**config.mk**
```make
export PLATFORM = asap7
export DESIGN_NAME = fp_addsub_mc_flat
export DESIGN_NICKNAME = d
export VERILOG_FILES = /design/src/rtl/fp_addsub_mc_pkg.sv /design/src/rtl/fp_addsub_mc_if.sv /design/src/rtl/fp_addsub_mc_lzc.sv /design/src/rtl/fp_addsub_mc.sv /design/src/flat_wrapper.sv
export SDC_FILE = /design/constraint.sdc
export NUM_CORES = 1
export LEC_CHECK = 0
export CAP_MARGIN = 20
export CORE_AREA = 3 3 24.3 24.5
export CORNER = WC
export CTS_BUF_LIST = BUFx8_ASAP7_75t_R BUFx16f_ASAP7_75t_R
export DETAILED_ROUTE_END_ITERATION = 16
export DIE_AREA = 0 0 27.3 27.5
export DONT_BUFFER_PORTS = 1
export PLACE_DENSITY_LB_ADDON = 0.08
export SLEW_MARGIN = 20
export SYNTH_ARGS = -nofsm -noshare
export SYNTH_HDL_FRONTEND = slang
export SYNTH_HIERARCHICAL = 1
export SYNTH_MINIMUM_KEEP_SIZE = 0
export SYNTH_SLANG_ARGS = --single-unit
```
**constraint.sdc**
```tcl
# times in ps, capacitances in fF
create_clock -name clk -period 2090 [get_ports clk]
set_input_delay 522.5 -clock clk [delete_from_list [all_inputs] [get_ports clk]]
set_output_delay 522.5 -clock clk [all_outputs]
set_load 2 [all_outputs]
```
**src/rtl/fp_addsub_mc_pkg.sv**
```systemverilog
// Shared types and constants for the multi-cycle FP adder/subtractor.
// State and operand-class encodings, flag bit positions and default geometry.
package fp_addsub_mc_pkg;

  localparam int unsigned DefExpW   = 8;
  localparam int unsigned DefManW   = 23;
  localparam int unsigned W         = 1 + DefExpW + DefManW;
  localparam int unsigned GuardBits = 3;
  localparam int unsigned NumFlags  = 4;

  localparam int unsigned FlagInvalid   = 3;
  localparam int unsigned FlagOverflow  = 2;
  localparam int unsigned FlagUnderflow = 1;
  localparam int unsigned FlagInexact   = 0;

  typedef enum logic [2:0] {
    StIdle,
    StAlign,
    StAdd,
    StNorm,
    StRound
  } state_e;

  typedef enum logic [1:0] {
    ClsZero,
    ClsFin,
    ClsInf,
    ClsNan
  } op_class_e;

  function automatic logic [NumFlags-1:0] flag_vec(input logic inv, input logic ovf,
                                                   input logic unf, input logic inx);
    logic [NumFlags-1:0] f;
    f                = '0;
    f[FlagInvalid]   = inv;
    f[FlagOverflow]  = ovf;
    f[FlagUnderflow] = unf;
    f[FlagInexact]   = inx;
    return f;
  endfunction

endpackage

```
**src/rtl/fp_addsub_mc_if.sv**
```systemverilog
// Request/response bundle between the control FSM and the FP adder/subtractor.
interface fp_addsub_mc_if
  import fp_addsub_mc_pkg::*;
#(
  parameter int unsigned EXP_W = 8,
  parameter int unsigned MAN_W = 23
);
  localparam int unsigned WordW = 1 + EXP_W + MAN_W;

  logic                start;
  logic                op;
  logic [WordW-1:0]    a;
  logic [WordW-1:0]    b;
  logic                busy;
  logic                done;
  logic [WordW-1:0]    result;
  logic [NumFlags-1:0] flags;

  modport master (output start, op, a, b, input busy, done, result, flags);
  modport slave  (input start, op, a, b, output busy, done, result, flags);

endinterface

```
**src/rtl/fp_addsub_mc_lzc.sv**
```systemverilog
// Parametrised leading-zero counter; an all-zero input returns Width.
module fp_addsub_mc_lzc #(
  parameter int unsigned Width = 28
) (
  input  logic [Width-1:0]       data_i,
  output logic [$clog2(Width):0] cnt_o
);
  localparam int unsigned CntW = $clog2(Width) + 1;

  // Highest set bit wins because it is visited last.
  always_comb begin
    cnt_o = CntW'(Width);
    for (int i = 0; i < Width; i++) begin
      if (data_i[i]) cnt_o = CntW'(Width - 1 - i);
    end
  end

endmodule

```
**src/rtl/fp_addsub_mc.sv**
```systemverilog
// Multi-cycle IEEE-754 adder/subtractor: IDLE -> ALIGN -> ADD -> NORM -> ROUND.
// Round-to-nearest-even, denormals flushed to zero, specials resolved at capture.
module fp_addsub_mc
  import fp_addsub_mc_pkg::*;
#(
  parameter int unsigned EXP_W = 8,
  parameter int unsigned MAN_W = 23
) (
  input logic           clk,
  input logic           reset_n,
  fp_addsub_mc_if.slave bus
);
  localparam int unsigned WordW = 1 + EXP_W + MAN_W;
  localparam int unsigned MW    = MAN_W + 1 + GuardBits;
  localparam int unsigned SW    = MW + 1;
  localparam int unsigned XW    = EXP_W + 2;
  localparam int unsigned CW    = $clog2(SW) + 1;
  localparam logic [EXP_W-1:0] ExpOnes = '1;
  localparam logic [WordW-1:0] QNaN = {1'b0, ExpOnes, 1'b1, {(MAN_W-1){1'b0}}};

  function automatic op_class_e classify(input logic [WordW-1:0] x);
    if (x[WordW-2:MAN_W] == ExpOnes) return (x[MAN_W-1:0] == '0) ? ClsInf : ClsNan;
    if (x[WordW-2:MAN_W] == '0) return ClsZero;
    return ClsFin;
  endfunction

  state_e              state_q;
  logic                busy_q, done_q;
  logic [WordW-1:0]    result_q, a_q, b_q, spec_res_q;
  logic [NumFlags-1:0] flags_q, spec_flg_q;
  logic                spec_q, sign_q, sub_q, zsign_q, zero_q, uf_q;
  logic signed [XW-1:0] exp_q;
  logic [MW-1:0]       mb_q, ms_q, man_q;
  logic [SW-1:0]       sum_q;

  // Capture: op flip, classification, denormal flush, special resolution
  logic [WordW-1:0]    b_in, a_cap, b_cap, spec_res_d;
  op_class_e           cls_a, cls_b;
  logic                spec_d;
  logic [NumFlags-1:0] spec_flg_d;

  assign b_in  = {bus.b[WordW-1] ^ bus.op, bus.b[WordW-2:0]};
  assign cls_a = classify(bus.a);
  assign cls_b = classify(b_in);
  assign a_cap = (cls_a == ClsZero) ? {bus.a[WordW-1], {(WordW-1){1'b0}}} : bus.a;
  assign b_cap = (cls_b == ClsZero) ? {b_in[WordW-1], {(WordW-1){1'b0}}} : b_in;

  always_comb begin
    spec_d     = 1'b0;
    spec_res_d = '0;
    spec_flg_d = '0;
    if (cls_a == ClsNan || cls_b == ClsNan) begin
      spec_d     = 1'b1;
      spec_res_d = QNaN;
    end else if (cls_a == ClsInf && cls_b == ClsInf) begin
      spec_d = 1'b1;
      if (bus.a[WordW-1] != b_in[WordW-1]) begin
        spec_res_d = QNaN;
        spec_flg_d = flag_vec(1'b1, 1'b0, 1'b0, 1'b0);
      end else begin
        spec_res_d = bus.a;
      end
    end else if (cls_a == ClsInf) begin
      spec_d     = 1'b1;
      spec_res_d = bus.a;
    end else if (cls_b == ClsInf) begin
      spec_d     = 1'b1;
      spec_res_d = b_in;
    end
  end

  // Align: order by magnitude, shift the smaller operand with a sticky collector
  logic [WordW-1:0] big, sml;
  logic [EXP_W-1:0] eb, es, d;
  logic [MW-1:0]    ext_s, shifted, lost_mask, mb_d, ms_d;
  logic             sticky;

  always_comb begin
    big       = (a_q[WordW-2:0] >= b_q[WordW-2:0]) ? a_q : b_q;
    sml       = (a_q[WordW-2:0] >= b_q[WordW-2:0]) ? b_q : a_q;
    eb        = big[WordW-2:MAN_W];
    es        = sml[WordW-2:MAN_W];
    d         = eb - es;
    mb_d      = {eb != '0, big[MAN_W-1:0], {GuardBits{1'b0}}};
    ext_s     = {es != '0, sml[MAN_W-1:0], {GuardBits{1'b0}}};
    lost_mask = ~({MW{1'b1}} << d);
    if (32'(d) >= MW) begin
      shifted = '0;
      sticky  = |ext_s;
    end else begin
      shifted = ext_s >> d;
      sticky  = |(ext_s & lost_mask);
    end
    ms_d = {shifted[MW-1:1], shifted[0] | sticky};
  end

  // Add: big >= small in magnitude, so the difference never goes negative
  logic [SW-1:0] sum_d;
  assign sum_d = sub_q ? ({1'b0, mb_q} - {1'b0, ms_q}) : ({1'b0, mb_q} + {1'b0, ms_q});

  // Normalise
  logic [CW-1:0]        lz;
  logic [MW-1:0]        man_n;
  logic signed [XW-1:0] exp_n;
  logic                 zero_n, uf_n;
  int                   exp_i;

  fp_addsub_mc_lzc #(.Width(SW)) u_lzc (
    .data_i({sum_q[SW-2:0], 1'b0}),
    .cnt_o (lz)
  );

  always_comb begin
    man_n  = '0;
    exp_n  = exp_q;
    zero_n = 1'b0;
    uf_n   = 1'b0;
    exp_i  = int'(exp_q);
    if (sum_q == '0) begin
      zero_n = 1'b1;
    end else if (sum_q[SW-1]) begin
      man_n = {sum_q[SW-1:2], sum_q[1] | sum_q[0]};
      exp_i = int'(exp_q) + 1;
      exp_n = XW'(exp_i);
    end else begin
      man_n = sum_q[MW-1:0] << lz;
      exp_i = int'(exp_q) - int'(lz);
      exp_n = XW'(exp_i);
      uf_n  = (exp_i <= 0);
    end
  end

  // Round to nearest even and pack
  logic                inc, inx;
  logic [MAN_W+1:0]    mant_r;
  logic [MAN_W-1:0]    frac_r;
  int                  exp_r;
  logic [WordW-1:0]    res_r;
  logic [NumFlags-1:0] flg_r;

  always_comb begin
    inc    = man_q[2] & (man_q[1] | man_q[0] | man_q[3]);
    inx    = |man_q[2:0];
    mant_r = {1'b0, man_q[MW-1:GuardBits]} + (MAN_W+2)'(inc);
    exp_r  = int'(exp_q) + (mant_r[MAN_W+1] ? 1 : 0);
    frac_r = mant_r[MAN_W+1] ? mant_r[MAN_W:1] : mant_r[MAN_W-1:0];
    if (spec_q) begin
      res_r = spec_res_q;
      flg_r = spec_flg_q;
    end else if (zero_q) begin
      res_r = {zsign_q, {(WordW-1){1'b0}}};
      flg_r = '0;
    end else if (uf_q) begin
      res_r = {sign_q, {(WordW-1){1'b0}}};
      flg_r = flag_vec(1'b0, 1'b0, 1'b1, 1'b1);
    end else if (exp_r >= int'(ExpOnes)) begin
      res_r = {sign_q, ExpOnes, {MAN_W{1'b0}}};
      flg_r = flag_vec(1'b0, 1'b1, 1'b0, 1'b1);
    end else begin
      res_r = {sign_q, exp_r[EXP_W-1:0], frac_r};
      flg_r = flag_vec(1'b0, 1'b0, 1'b0, inx);
    end
  end

  always_ff @(posedge clk or negedge reset_n) begin
    if (!reset_n) begin
      state_q    <= StIdle;
      busy_q     <= 1'b0;
      done_q     <= 1'b0;
      result_q   <= '0;
      flags_q    <= '0;
      a_q        <= '0;
      b_q        <= '0;
      spec_q     <= 1'b0;
      spec_res_q <= '0;
      spec_flg_q <= '0;
      sign_q     <= 1'b0;
      sub_q      <= 1'b0;
      zsign_q    <= 1'b0;
      exp_q      <= '0;
      mb_q       <= '0;
      ms_q       <= '0;
      sum_q      <= '0;
      man_q      <= '0;
      zero_q     <= 1'b0;
      uf_q       <= 1'b0;
    end else begin
      done_q <= 1'b0;
      case (state_q)
        StIdle: begin
          if (bus.start) begin
            a_q        <= a_cap;
            b_q        <= b_cap;
            spec_q     <= spec_d;
            spec_res_q <= spec_res_d;
            spec_flg_q <= spec_flg_d;
            busy_q     <= 1'b1;
            state_q    <= StAlign;
          end
        end
        StAlign: begin
          mb_q    <= mb_d;
          ms_q    <= ms_d;
          exp_q   <= $signed({2'b00, eb});
          sign_q  <= big[WordW-1];
          sub_q   <= big[WordW-1] ^ sml[WordW-1];
          zsign_q <= a_q[WordW-1] & b_q[WordW-1];
          state_q <= StAdd;
        end
        StAdd: begin
          sum_q   <= sum_d;
          state_q <= StNorm;
        end
        StNorm: begin
          man_q   <= man_n;
          exp_q   <= exp_n;
          zero_q  <= zero_n;
          uf_q    <= uf_n;
          state_q <= StRound;
        end
        StRound: begin
          result_q <= res_r;
          flags_q  <= flg_r;
          done_q   <= 1'b1;
          busy_q   <= 1'b0;
          state_q  <= StIdle;
        end
        default: begin
          busy_q  <= 1'b0;
          state_q <= StIdle;
        end
      endcase
    end
  end

  assign bus.busy   = busy_q;
  assign bus.done   = done_q;
  assign bus.result = result_q;
  assign bus.flags  = flags_q;

endmodule

```
**src/flat_wrapper.sv**
```systemverilog
// flat-port wrapper written by rule: the top's interface ports become plain ports
module fp_addsub_mc_flat import fp_addsub_mc_pkg::*;
#(
  parameter int unsigned EXP_W = 8,
  parameter int unsigned MAN_W = 23
)
  (clk, reset_n, bus_start, bus_op, bus_a, bus_b, bus_busy, bus_done, bus_result, bus_flags);
  fp_addsub_mc_if #(.EXP_W(EXP_W), .MAN_W(MAN_W)) bus_i ();
  input logic clk;
  input logic reset_n;
  input wire logic [$bits(bus_i.start)-1:0] bus_start;
  input wire logic [$bits(bus_i.op)-1:0] bus_op;
  input wire logic [$bits(bus_i.a)-1:0] bus_a;
  input wire logic [$bits(bus_i.b)-1:0] bus_b;
  output wire logic [$bits(bus_i.busy)-1:0] bus_busy;
  output wire logic [$bits(bus_i.done)-1:0] bus_done;
  output wire logic [$bits(bus_i.result)-1:0] bus_result;
  output wire logic [$bits(bus_i.flags)-1:0] bus_flags;
  assign bus_i.start = bus_start;
  assign bus_i.op = bus_op;
  assign bus_i.a = bus_a;
  assign bus_i.b = bus_b;
  assign bus_busy = bus_i.busy;
  assign bus_done = bus_i.done;
  assign bus_result = bus_i.result;
  assign bus_flags = bus_i.flags;
  fp_addsub_mc #(.EXP_W(EXP_W), .MAN_W(MAN_W)) u_core (.clk(clk), .reset_n(reset_n), .bus(bus_i));
endmodule
```
==> metrics.txt, run 1 <==
status=finished clean; Synth area leaders=DFFASRHQNx1 (31%), AO21x1 (6.9%), OA21x2 (5.0%), NAND2x1 (4.8%), OA211x2 (4.8%); final setup fails=0; routed vias/inst=8.655; Final Cycle Share=0.6148; sequential share of the synthesized area=0.3058; CP endpoint kind=flop; Synth Instances=2257; reg2reg path depth=17; adder-cell share of the synthesized area=0.03073; Initial Util=0.6363; die area=between 700 and 800 µm²; Total GRT Usage=0.1054; Synth Register Bits=230; Ant. Diodes=0; Worst slew margin=0.2393; achievable frequency=slightly below 800 MHz; nets@finish=roughly 2400; RR Startpoint=u_core/a_q[23]$_DFFE_PN0P_; DR vias=approximately 22000; CP dominant cell by count=OA211x2; CP cell instances=XNOR2x2, AND2x2, AND3x1, AND2x2, NAND2x1, OAI21x1, BUFx2, AO211x2, AO32x1, AO221x1, AOI22x1, BUFx2, OA211x2, OA21x2, OA211x2, OA211x2, OAI22x1; DRT Wirelength=6965 µm; routed wl M4=just under 800 µm; clk_skew=about 12 ps; Crit Path Max Fanout=44; Post-DP HPWL=5323 µm; share of flip-flops with an asynchronous set or reset=1.000; Unique masters post-synth=between 50 and 60; Worst path slowest cell=DFFASRHQNx1; total CTS buffers=16; r2r setup slk=just over 800 ps; post-DR wirelength/cell=between 2 and 3 µm; WL M2=~2300 µm; slowest cell delay on critical path=120 ps; H-tree depth=1; setup_tns=0 ps; I/O pin count=106; Final Wtd Congestion=roughly 0.6; initial drt markers=720; Die Span Y=between 20 and 30 µm; largest net degree at the start of global routing=approximately 230; Cell Area, Synth=~290 µm²; Buffers on Ports=0; Worst Path Buf+Inv=2; gr ovfl total=0; share of post-route cells with drive strength above 1=0.3081; CTS clk-pin slew, worst paths=23 ps; crit path launch type=flop; worst hold path class=flop to flop; RSZ-0062 raised after global routing=no; CORE AREA=448.1 µm²; worst-skew pair later-pin latency=123 ps; dominant cell type by area after synthesis=DFFASRHQNx1; Area growth, synth to finish=3.396%; fin crit period=roughly 1300 ps; YS warnings=34; simple-gate share of the synthesized area=0.2087; compound-cell area share of the yosys netlist=0.3104; fill count=~2500; HP Start=u_core/bus.flags[2]$_DFFE_PN0P_; syn_area_per_cell=about 0.13 µm²; Worst Hold Path EP=u_core/bus.flags[2]$_DFFE_PN0P_; Req. time, crit path=2178 ps; clock root buffer=BUFx8; CTS tree=done; final hold violations=0; XOR/XNOR Fraction of Synth Area=0.05681; DRC=0; die width=27.30 µm; CP arrival=approximately 1400 ps; share of the synthesized area in the top cell type=0.3058; clock buffer depth=3; ANT nets after route=0; # rows=approximately 80; global-route wire length before repair=10470 µm; CP top delay family=compound AO/OA/AOI/OAI gates; Post-synth top flop=DFFASRHQNx1; count of max-cap constraint violations=0; worst-margin pin slew=243.4 ps; RR Endpoint=u_core/ms_q[0]$_DFFE_PN0P_; Hold Path Depth=1; clock sink count=230; CTS Hold Bufs=0; post-CTS sizing=0; Post-CTS Setup Bufs=0; number of global-route vias before repair=18680; max-slew violations=0; DRT Pass-1 Iters=4; critical path class=flop to flop; WL M3=between 3000 and 4000 µm; largest family of logic cells by synthesized area=compound AO/OA/AOI/OAI gates
area by class of cell:
cell class | count | area [µm²] | area share
clock inverter | 9 | 0.8311 | 0.002819
timing repair buffer | 29 | 3.018 | 0.01024
sequential | 230 | 87.19 | 0.2958
inverter | 252 | 11.05 | 0.03749
tap | 156 | 4.549 | 0.01543
multi-input combinational | 1596 | 172.9 | 0.5867
tie | 233 | 10.19 | 0.03457
clock buffer | 17 | 5.016 | 0.01701
worst max path at each step:
stage	start	end	cells past startpoint
6_report	u_core/a_q[23]$_DFFE_PN0P_	u_core/ms_q[0]$_DFFE_PN0P_	17
5_1_grt	u_core/a_q[23]$_DFFE_PN0P_	u_core/ms_q[0]$_DFFE_PN0P_	17
4_1_cts	u_core/a_q[23]$_DFFE_PN0P_	u_core/ms_q[0]$_DFFE_PN0P_	17
3_5_place_dp	u_core/a_q[23]$_DFFE_PN0P_	u_core/ms_q[0]$_DFFE_PN0P_	17
3_3_place_gp	u_core/a_q[23]$_DFFE_PN0P_	u_core/ms_q[0]$_DFFE_PN0P_	17
2_1_floorplan	u_core/man_q[3]$_DFFE_PN0P_	u_core/bus.result[9]$_DFFE_PN0P_	17
state kept, by name (all words and copies together), names as in the netlist, 4 cells and up:
name,count
u_core/man_q,27
u_core/bus.flags,4
u_core/sum_q,28
u_core/bus.result,32
u_core/b_q,32
u_core/a_q,32
u_core/ms_q,27
u_core/exp_q,10
u_core/mb_q,24
Yosys cell counts (all sizes together), types with 69 or more instances:
master     number
AND2          141
AO21          227
BUF           176
DFFASRHQN     230
INV           252
NAND2         158
OA21          140
OA211         118
OAI21          69
OR2            70
OR3            89
XNOR2          73
layout by cell type, fill, tap and decap left out, types with 73 or more instances in the layout:
cell | Yosys | routed
AO21x1 | 226 | 226
DFFASRHQNx1 | 230 | 230
NAND2x1 | 158 | 158
OA211x2 | 118 | 118
OR3x1 | 89 | 89
INVx1 | 251 | 254
AND2x2 | 141 | 141
OA21x2 | 140 | 140
XNOR2x2 | 73 | 73
TIEHIx1 | 1 | 230
cell families after synthesis:
| family | Yosys count |
|---|---|
| compound gates | 781 |
| simple gates | 650 |
| buf+inv | 428 |
| flops | 230 |
| xor+xnor | 101 |
| fa+ha+maj | 64 |
| other cells | 3 |
worst register-to-register path, stage by stage, from the launching register on:
cell,delay [ps]
DFFASRHQNx1,120
XNOR2x2,117
AND2x2,62
AND3x1,47
AND2x2,38
NAND2x1,73
OAI21x1,74
BUFx2,113
AO211x2,85
AO32x1,56
AO221x1,53
AOI22x1,23
BUFx2,103
OA211x2,118
OA21x2,39
OA211x2,51
OA211x2,56
OAI22x1,22
per-layer routing:
metal,up-vias,GRT usage
M1,7917,-
M2,12140,0.2367
M3,1614,0.2288
M4,150,0.02093
M5,4,0.02207
M6,2,0
M7,-,0
stage by stage:
| step | cell area [µm²] | hold slack, ps | setup slack (ps) | instances | util |
|---|---|---|---|---|---|
| after floorplan | 295.2 | 78.43 | 1004 | 2487 | - |
| after global placement | 287.8 | 82.40 | 747.4 | 2492 | 0.6423 |
| final | 294.8 | 81.52 | 805.1 | 2522 | 0.6579 |
| after detailed placement | 287.8 | 82.94 | 724.2 | 2492 | 0.6423 |
| after CTS | 293.7 | 82.45 | 722.6 | 2518 | 0.6554 |
| after global routing | 294.8 | 86.31 | 777.1 | 2522 | 0.6579 |
Power of run 1 is not shown: default switching activity piles up to over one toggle a cycle in this logic, so the estimate is an artifact.
==> inputs of run 2 (changes only) <==
--- a/config.mk
+++ b/config.mk
@@ -5,12 +5,13 @@
 export SDC_FILE = /design/constraint.sdc
 export NUM_CORES = 1
 export LEC_CHECK = 0
+export ABC_AREA = 1
 export CAP_MARGIN = 20
-export CORE_AREA = 3 3 24.3 24.5
+export CORE_AREA = 3 3 24.9 25.1
 export CORNER = WC
 export CTS_BUF_LIST = BUFx8_ASAP7_75t_R BUFx16f_ASAP7_75t_R
 export DETAILED_ROUTE_END_ITERATION = 16
-export DIE_AREA = 0 0 27.3 27.5
+export DIE_AREA = 0 0 27.9 28.1
 export DONT_BUFFER_PORTS = 1
 export PLACE_DENSITY_LB_ADDON = 0.08
 export SLEW_MARGIN = 20
==> constraint.sdc (replaced) <==
# times in ps, capacitances in fF
create_clock -name clk -period 1316 [get_ports clk]
set_input_delay 329 -clock clk [delete_from_list [all_inputs] [get_ports clk]]
set_output_delay 329 -clock clk [all_outputs]
set_load 2 [all_outputs]
==> run 2 against run 1 <==
- die area grew 4.4%
- register-to-register slack lost 620 ps
- cell area grew 7.1%
- clock skew grew 1.0 ps
- via count grew 3.4%
- non-clock buffer count grew 10
- sequential share of layout area shrank 2.0 points
- synthesized area grew 5.9%
- flip-flop and latch count is the same
- routed wire length shrank 1.6%
- setup slack lost 620 ps
- largest cell class unchanged
==> metrics.txt, run 2 <==
final hold violations=0 (unchanged); share of the synthesized area in the top cell type=0.2887 (-0.01714); clock sink count=230 (unchanged); ANT nets after route=0 (unchanged); total CTS buffers=17 (+1); most common cell after layout, fill and taps aside=AO21x1; die width=27.90 µm (+2.2%); max-slew violations=0 (unchanged); share of flip-flops with an asynchronous set or reset=1.000 (unchanged); WL M3=3466 µm (-4.1%); Synth top cells by count=AO21x1 (340), INVx1 (335), NOR2x1 (270); Post-CTS Setup Bufs=0 (unchanged); worst-margin pin slew=238.4 ps (-5.067 ps); Buffers on Ports=0 (unchanged); Worst slew margin=0.2552 (+0.01583); Finished Layout Cells=2839 (+13%); I/O pin count=106 (unchanged); Synth area leaders=DFFASRHQNx1 (29%), AO21x1 (9.8%), NOR2x1 (7.8%), OAI21x1 (7.0%), AOI21x1 (5.3%); CP cell instances=XOR2x2, NOR2x1, NAND2x1, NOR2x1, NAND2x1, AOI21x1, BUFx2, OAI21x1, OAI21x1, NAND2x2, NAND2x2, NAND2x2, INVx2, OAI21x1, AOI21x1, BUFx5, NAND2x1, NAND2x1, AO21x1, AND2x2, NOR2x1, NOR3x1, NOR2x1, OAI22x1; worst-skew pair later-pin latency=126 ps (+2 ps); Cell Area, Synth=302.0 µm² (+5.9%); # rows=80 (+2.6%); number of global-route vias before repair=19810 (+6.1%); clock root buffer=BUFx8; initial drt markers=440 (-39%); clock buffer depth=3 (unchanged); r2r setup slk=181 ps (-624 ps); Die Span Y=28.10 µm (+2.2%); routed wl M4=803 µm (+3.3%); global-route wire length before repair=10520 µm (+0.51%); gr ovfl total=0 (unchanged); Area growth, synth to finish=4.562%; Synth Register Bits=230 (unchanged); syn_area_per_cell=0.1199 µm² (-5.1%); status=finished clean; post-CTS sizing=0 (unchanged); CP arrival=1213 ps (-160 ps); fill count=2695 (+5.9%); CTS clk-pin slew, worst paths=21 ps (-2 ps); nets@finish=2742 (+13%); fin util=0.6685 (+0.01063); Crit Path Max Fanout=39 (-11%); most frequent cells in the layout=AO21x1 (340), INVx1 (334), NOR2x1 (270), DFFASRHQNx1 (230), TIEHIx1 (230); fin crit period=1135 ps (-150.2 ps); CORE AREA=472.4 µm² (+5.4%); top-count cell post-synth=AO21x1; slowest cell delay on critical path=132 ps (+13 ps); Total GRT Usage=0.1012 (-0.004172); Post-synth top flop=DFFASRHQNx1; YS warnings=34 (unchanged); die area=784.0 µm² (+4.4%); clk_skew=12.75 ps (+1.005 ps); dominant cell type by area after synthesis=DFFASRHQNx1; CTS Hold Bufs=0 (unchanged); placed cells=2800 (+12%); Ant. Diodes=0 (unchanged); Post-DP HPWL=5390 µm (+1.2%); DRT Pass-1 Iters=5 (+1); Initial Util=0.6394 (+0.003075); achievable frequency=881.3 MHz (+13%); final setup fails=0 (unchanged); post-DR wirelength/cell=2.414 µm (-13%); share of post-route cells with drive strength above 1=0.1751 (-0.1330); Unique masters post-synth=48 (-11%); crit path launch type=flop; RSZ-0062 raised after global routing=no; CTS tree=done; Worst path slowest cell=DFFASRHQNx1; critical path class=flop to flop; count of max-cap constraint violations=0 (unchanged); Final Wtd Congestion=0.6175 (+1.0%); sequential share of the synthesized area=0.2887 (-0.01714); worst hold path class=flop to flop; DRC=0 (unchanged); DR vias=22570 (+3.4%); Req. time, crit path=1394 ps (-784 ps); Synth Instances=2519 (+12%); DRT Wirelength=6854 µm (-1.6%); largest net degree at the start of global routing=231 (unchanged); Final Cycle Share=0.8622 (+0.2474); CP endpoint kind=flop; H-tree depth=1 (unchanged); WL M2=2453 µm (+5.7%); setup_tns=0 ps (unchanged); routed vias/inst=7.950 (-8.1%)
==> run 2: layout make-up <==
type | count | area [µm²] | share of cell area
clock inverter | 11 | 1.021 | 0.003232
clock buffer | 18 | 5.190 | 0.01644
inverter | 338 | 14.96 | 0.04737
timing repair buffer | 39 | 4.170 | 0.01320
tie | 234 | 10.24 | 0.03241
multi-input combinational | 1809 | 188.4 | 0.5965
sequential | 230 | 87.19 | 0.2761
tap | 160 | 4.666 | 0.01477
==> run 2: per-layer routing <==
metal / global-route usage / share of wire
M7: 0 / 0
M6: 0 / 0
M5: 0.01338 / 0.019
M4: 0.02494 / 0.12
M3: 0.2119 / 0.51
M2: 0.2388 / 0.36
==> run 2: critical path: cells and delay by family, from the launching register on <==
family,cells,cell delay [ps]
compound gates,7,241
xor+xnor,1,74
simple gates,13,396
flops,1,132
buf+inv,3,220
==> run 2: kinds of logic (layout without fill, tap and decap cells) <==
logic type,count (synthesis),count (layout),share of synthesized area
AO/OA/AOI/OAI,845,845,0.3014
AND/OR/NAND/NOR,838,838,0.2562
buffers and inverters,477,406,0.08718
flip-flops,230,230,0.2887
XOR/XNOR,106,106,0.05628
adder cells (fa/ha/maj),20,20,0.009896
other,3,234,0.0004344
==> run 2: path summary, 6_finish.rpt <==
path                                            startpoint                                end  depth (start not counted)
worst max register to register  u_core/b_q[24]$_DFFE_PN0P_        u_core/ms_q[18]$_DFFE_PN0P_                         24
max in group asynchronous                          reset_n         u_core/a_q[12]$_DFFE_PN0P_                          2
min in group asynchronous                          reset_n  u_core/bus.result[13]$_DFFE_PN0P_                          0
worst min-delay path             u_core/sign_q$_DFFE_PN0P_          u_core/sign_q$_DFFE_PN0P_                          1
worst max-delay path            u_core/b_q[24]$_DFFE_PN0P_        u_core/ms_q[18]$_DFFE_PN0P_                         24
worst min register to register   u_core/sign_q$_DFFE_PN0P_          u_core/sign_q$_DFFE_PN0P_                          1
==> run 2: through the flow <==
stage	hold slack (ps)	setup WS, ps	instance area, µm²
floorplan	77.58	281.1	312.1
global placement	80.87	233.3	307.7
detailed placement	82.13	212.1	307.7
CTS	81.93	198.7	314.0
global route	84.57	144.7	315.8
finish	82.34	181.3	315.8
Power of run 2 is left out for the same reason.
==> inputs of run 3 (changes only) <==
==> constraint.sdc (replaced) <==
# times in ps, capacitances in fF
create_clock -name clk -period 1316 [get_ports clk]
set_input_delay 65.8 -clock clk [delete_from_list [all_inputs] [get_ports clk]]
set_output_delay 65.8 -clock clk [all_outputs]
set_load 2 [all_outputs]
==> run 3 against run 2 <==
- fmax hardly changed
- core utilization increased by 2.4 points
- die area stayed put
- via count is 3.7% higher
- first-iteration DRC count grew 47%
- routed wire length rose by 2.6%
- non-clock buffer count grew 146
- global-route usage is 0.31 points higher
- count of clock-buffer cells in the layout down 1
- hold slack lost 75 ps
==> metrics.txt, run 3 (synthesized netlist as in run 2, its figures left out) <==
status=finished clean; final setup fails=0 (unchanged); CP top delay family=simple AND/OR/NAND/NOR gates; Crit Path Max Fanout=39 (unchanged); Worst slew margin=0.1817 (-0.07342); DR vias=23410 (+3.7%); Ant. Diodes=0 (unchanged); Req. time, crit path=1392 ps (-2 ps); clock root buffer=BUFx8; routed vias/inst=7.843 (-1.4%); fill count=2565 (-4.8%); slowest cell delay on critical path=132 ps (about the same); count of max-cap constraint violations=0 (unchanged); most common cell after layout, fill and taps aside=AO21x1; most frequent cells in the layout=AO21x1 (340), INVx1 (328), NOR2x1 (270), DFFASRHQNx1 (230), TIEHIx1 (230); global-route wire length before repair=10880 µm (+3.4%); Buffers on Ports=0 (unchanged); share of post-route cells with drive strength above 1=0.2198 (+0.04476); achievable frequency=880.9 MHz (about the same); DRC=0 (unchanged); CORE AREA=472.4 µm² (unchanged); ANT nets after route=0 (unchanged); worst-margin pin slew=261.8 ps (+23.50 ps); Worst Path Buf+Inv=3 (unchanged); setup_tns=0 ps (unchanged); initial drt markers=647 (+47%); clk_skew=14.51 ps (+1.759 ps); fin crit period=1135 ps (+0.5320 ps); Area growth, synth to finish=8.284%; min setup slack post-route=180.8 ps (-0.5320 ps); CP arrival=1211 ps (about the same); Final Cycle Share=0.8626 (about the same); Post-DP HPWL=5401 µm (+0.20%); Worst path slowest cell=DFFASRHQNx1; die area=784.0 µm² (unchanged); CP cell instances=XOR2x2, NOR2x1, NAND2x1, NOR2x1, NAND2x1, AOI21x1, BUFx2, OAI21x1, OAI21x1, NAND2x2, NAND2x2, NAND2x2, INVx2, OAI21x1, AOI21x1, BUFx5, NAND2x1, NAND2x1, AO21x1, AND2x2, NOR2x1, NOR3x1, NOR2x1, OAI22x1; die width=27.90 µm (unchanged); critical path class=flop to flop; CP endpoint kind=flop; Total GRT Usage=0.1043 (+0.003067); uppermost routed layer=M5; RSZ-0062 raised after global routing=no; clock sink count=230 (unchanged); worst-skew pair later-pin latency=128 ps (+2 ps); Final Wtd Congestion=0.6169 (about the same); Setup WS pre-CTS=212.1 ps (+0.02200 ps); DRT Wirelength=7033 µm (+2.6%); clock buffer depth=3 (unchanged); # rows=80 (unchanged); DRT Pass-1 Iters=6 (+1); fin util=0.6923 (+0.02380); WL M2=2429 µm (-0.98%); Initial Util=0.6394 (unchanged); worst hold path class=primary input to asynchronous set/reset pin; post-DR wirelength/cell=2.356 µm (-2.4%); crit path launch type=flop; routed wl M4=869 µm (+8.2%); total CTS buffers=17 (unchanged); I/O pin count=106 (unchanged); largest net degree at the start of global routing=231 (unchanged); Die Span Y=28.10 µm (unchanged); number of global-route vias before repair=20620 (+4.1%); WL M3=3587 µm (+3.5%); CTS clk-pin slew, worst paths=22 ps (about the same); CTS tree=done; final hold violations=0 (unchanged); gr ovfl total=0 (unchanged); H-tree depth=1 (unchanged); nets@finish=2888 (+5.3%); Post-CTS Setup Bufs=0 (unchanged); max-slew violations=0 (unchanged)
[run 3: changes by cell type in the layout (fill, tap and decap cells not counted), sizes merged]
cell | before | now
INV | 348 | 349
BUF | 57 | 202
[run 3: through the flow]
step	hold WS, ps	cells	instance area [µm²]
after floorplan	37.55	2750	312.1
after global placement	46.76	2800	307.7
after detailed placement	46.90	2800	307.7
after CTS	2.317	2973	324.8
after global routing	1.281	2985	327.1
final	7.501	2985	327.1
[run 3: routing by layer]
layer | GRT usage | up-vias
M1 | - | 8727
M2 | 0.2442 | 12950
M3 | 0.2191 | 1604
M4 | 0.02543 | 129
M5 | 0.01503 | 0
M6 | 0 | 0
M7 | 0 | -
[run 3: area by class of cell]
class                      instances  area [µm²]  area share
multi-input combinational       1809       188.4      0.5760
sequential                       230       87.19      0.2666
timing repair buffer             185       15.19     0.04645
inverter                         338       14.96     0.04574
tie                              234       10.24     0.03129
clock buffer                      17       5.016     0.01534
tap                              160       4.666     0.01427
clock inverter                    12       1.414    0.004324
[run 3: worst min-delay path: stages]
cell	delay, ps
BUFx2	19
BUFx2	27
BUFx16f	26
BUFx2	33
[run 3: what timing repair did]
item	CTS	global route
endpoints found under the hold margin	295	82
endpoints found under the setup margin	0	0
hold buffers	144	3
[run 3: path summary, 6_finish.rpt]
path / startpoint / to / slack, ps / depth (start not counted)
min reg2reg: u_core/sign_q$_DFFE_PN0P_ / u_core/sign_q$_DFFE_PN0P_ / 82 / 1
min: reset_n / u_core/bus.result[13]$_DFFE_PN0P_ / 8 / 4
max reg2reg: u_core/b_q[24]$_DFFE_PN0P_ / u_core/ms_q[18]$_DFFE_PN0P_ / 181 / 24
max: u_core/b_q[24]$_DFFE_PN0P_ / u_core/ms_q[18]$_DFFE_PN0P_ / 181 / 24
min in group clk: bus_a[24] / u_core/spec_res_q[30]$_DFFE_PN0P_ / 10 / 3
max in group asynchronous: reset_n / u_core/b_q[14]$_DFFE_PN0P_ / 1056 / 6
Power of run 3 is left out for the same reason.
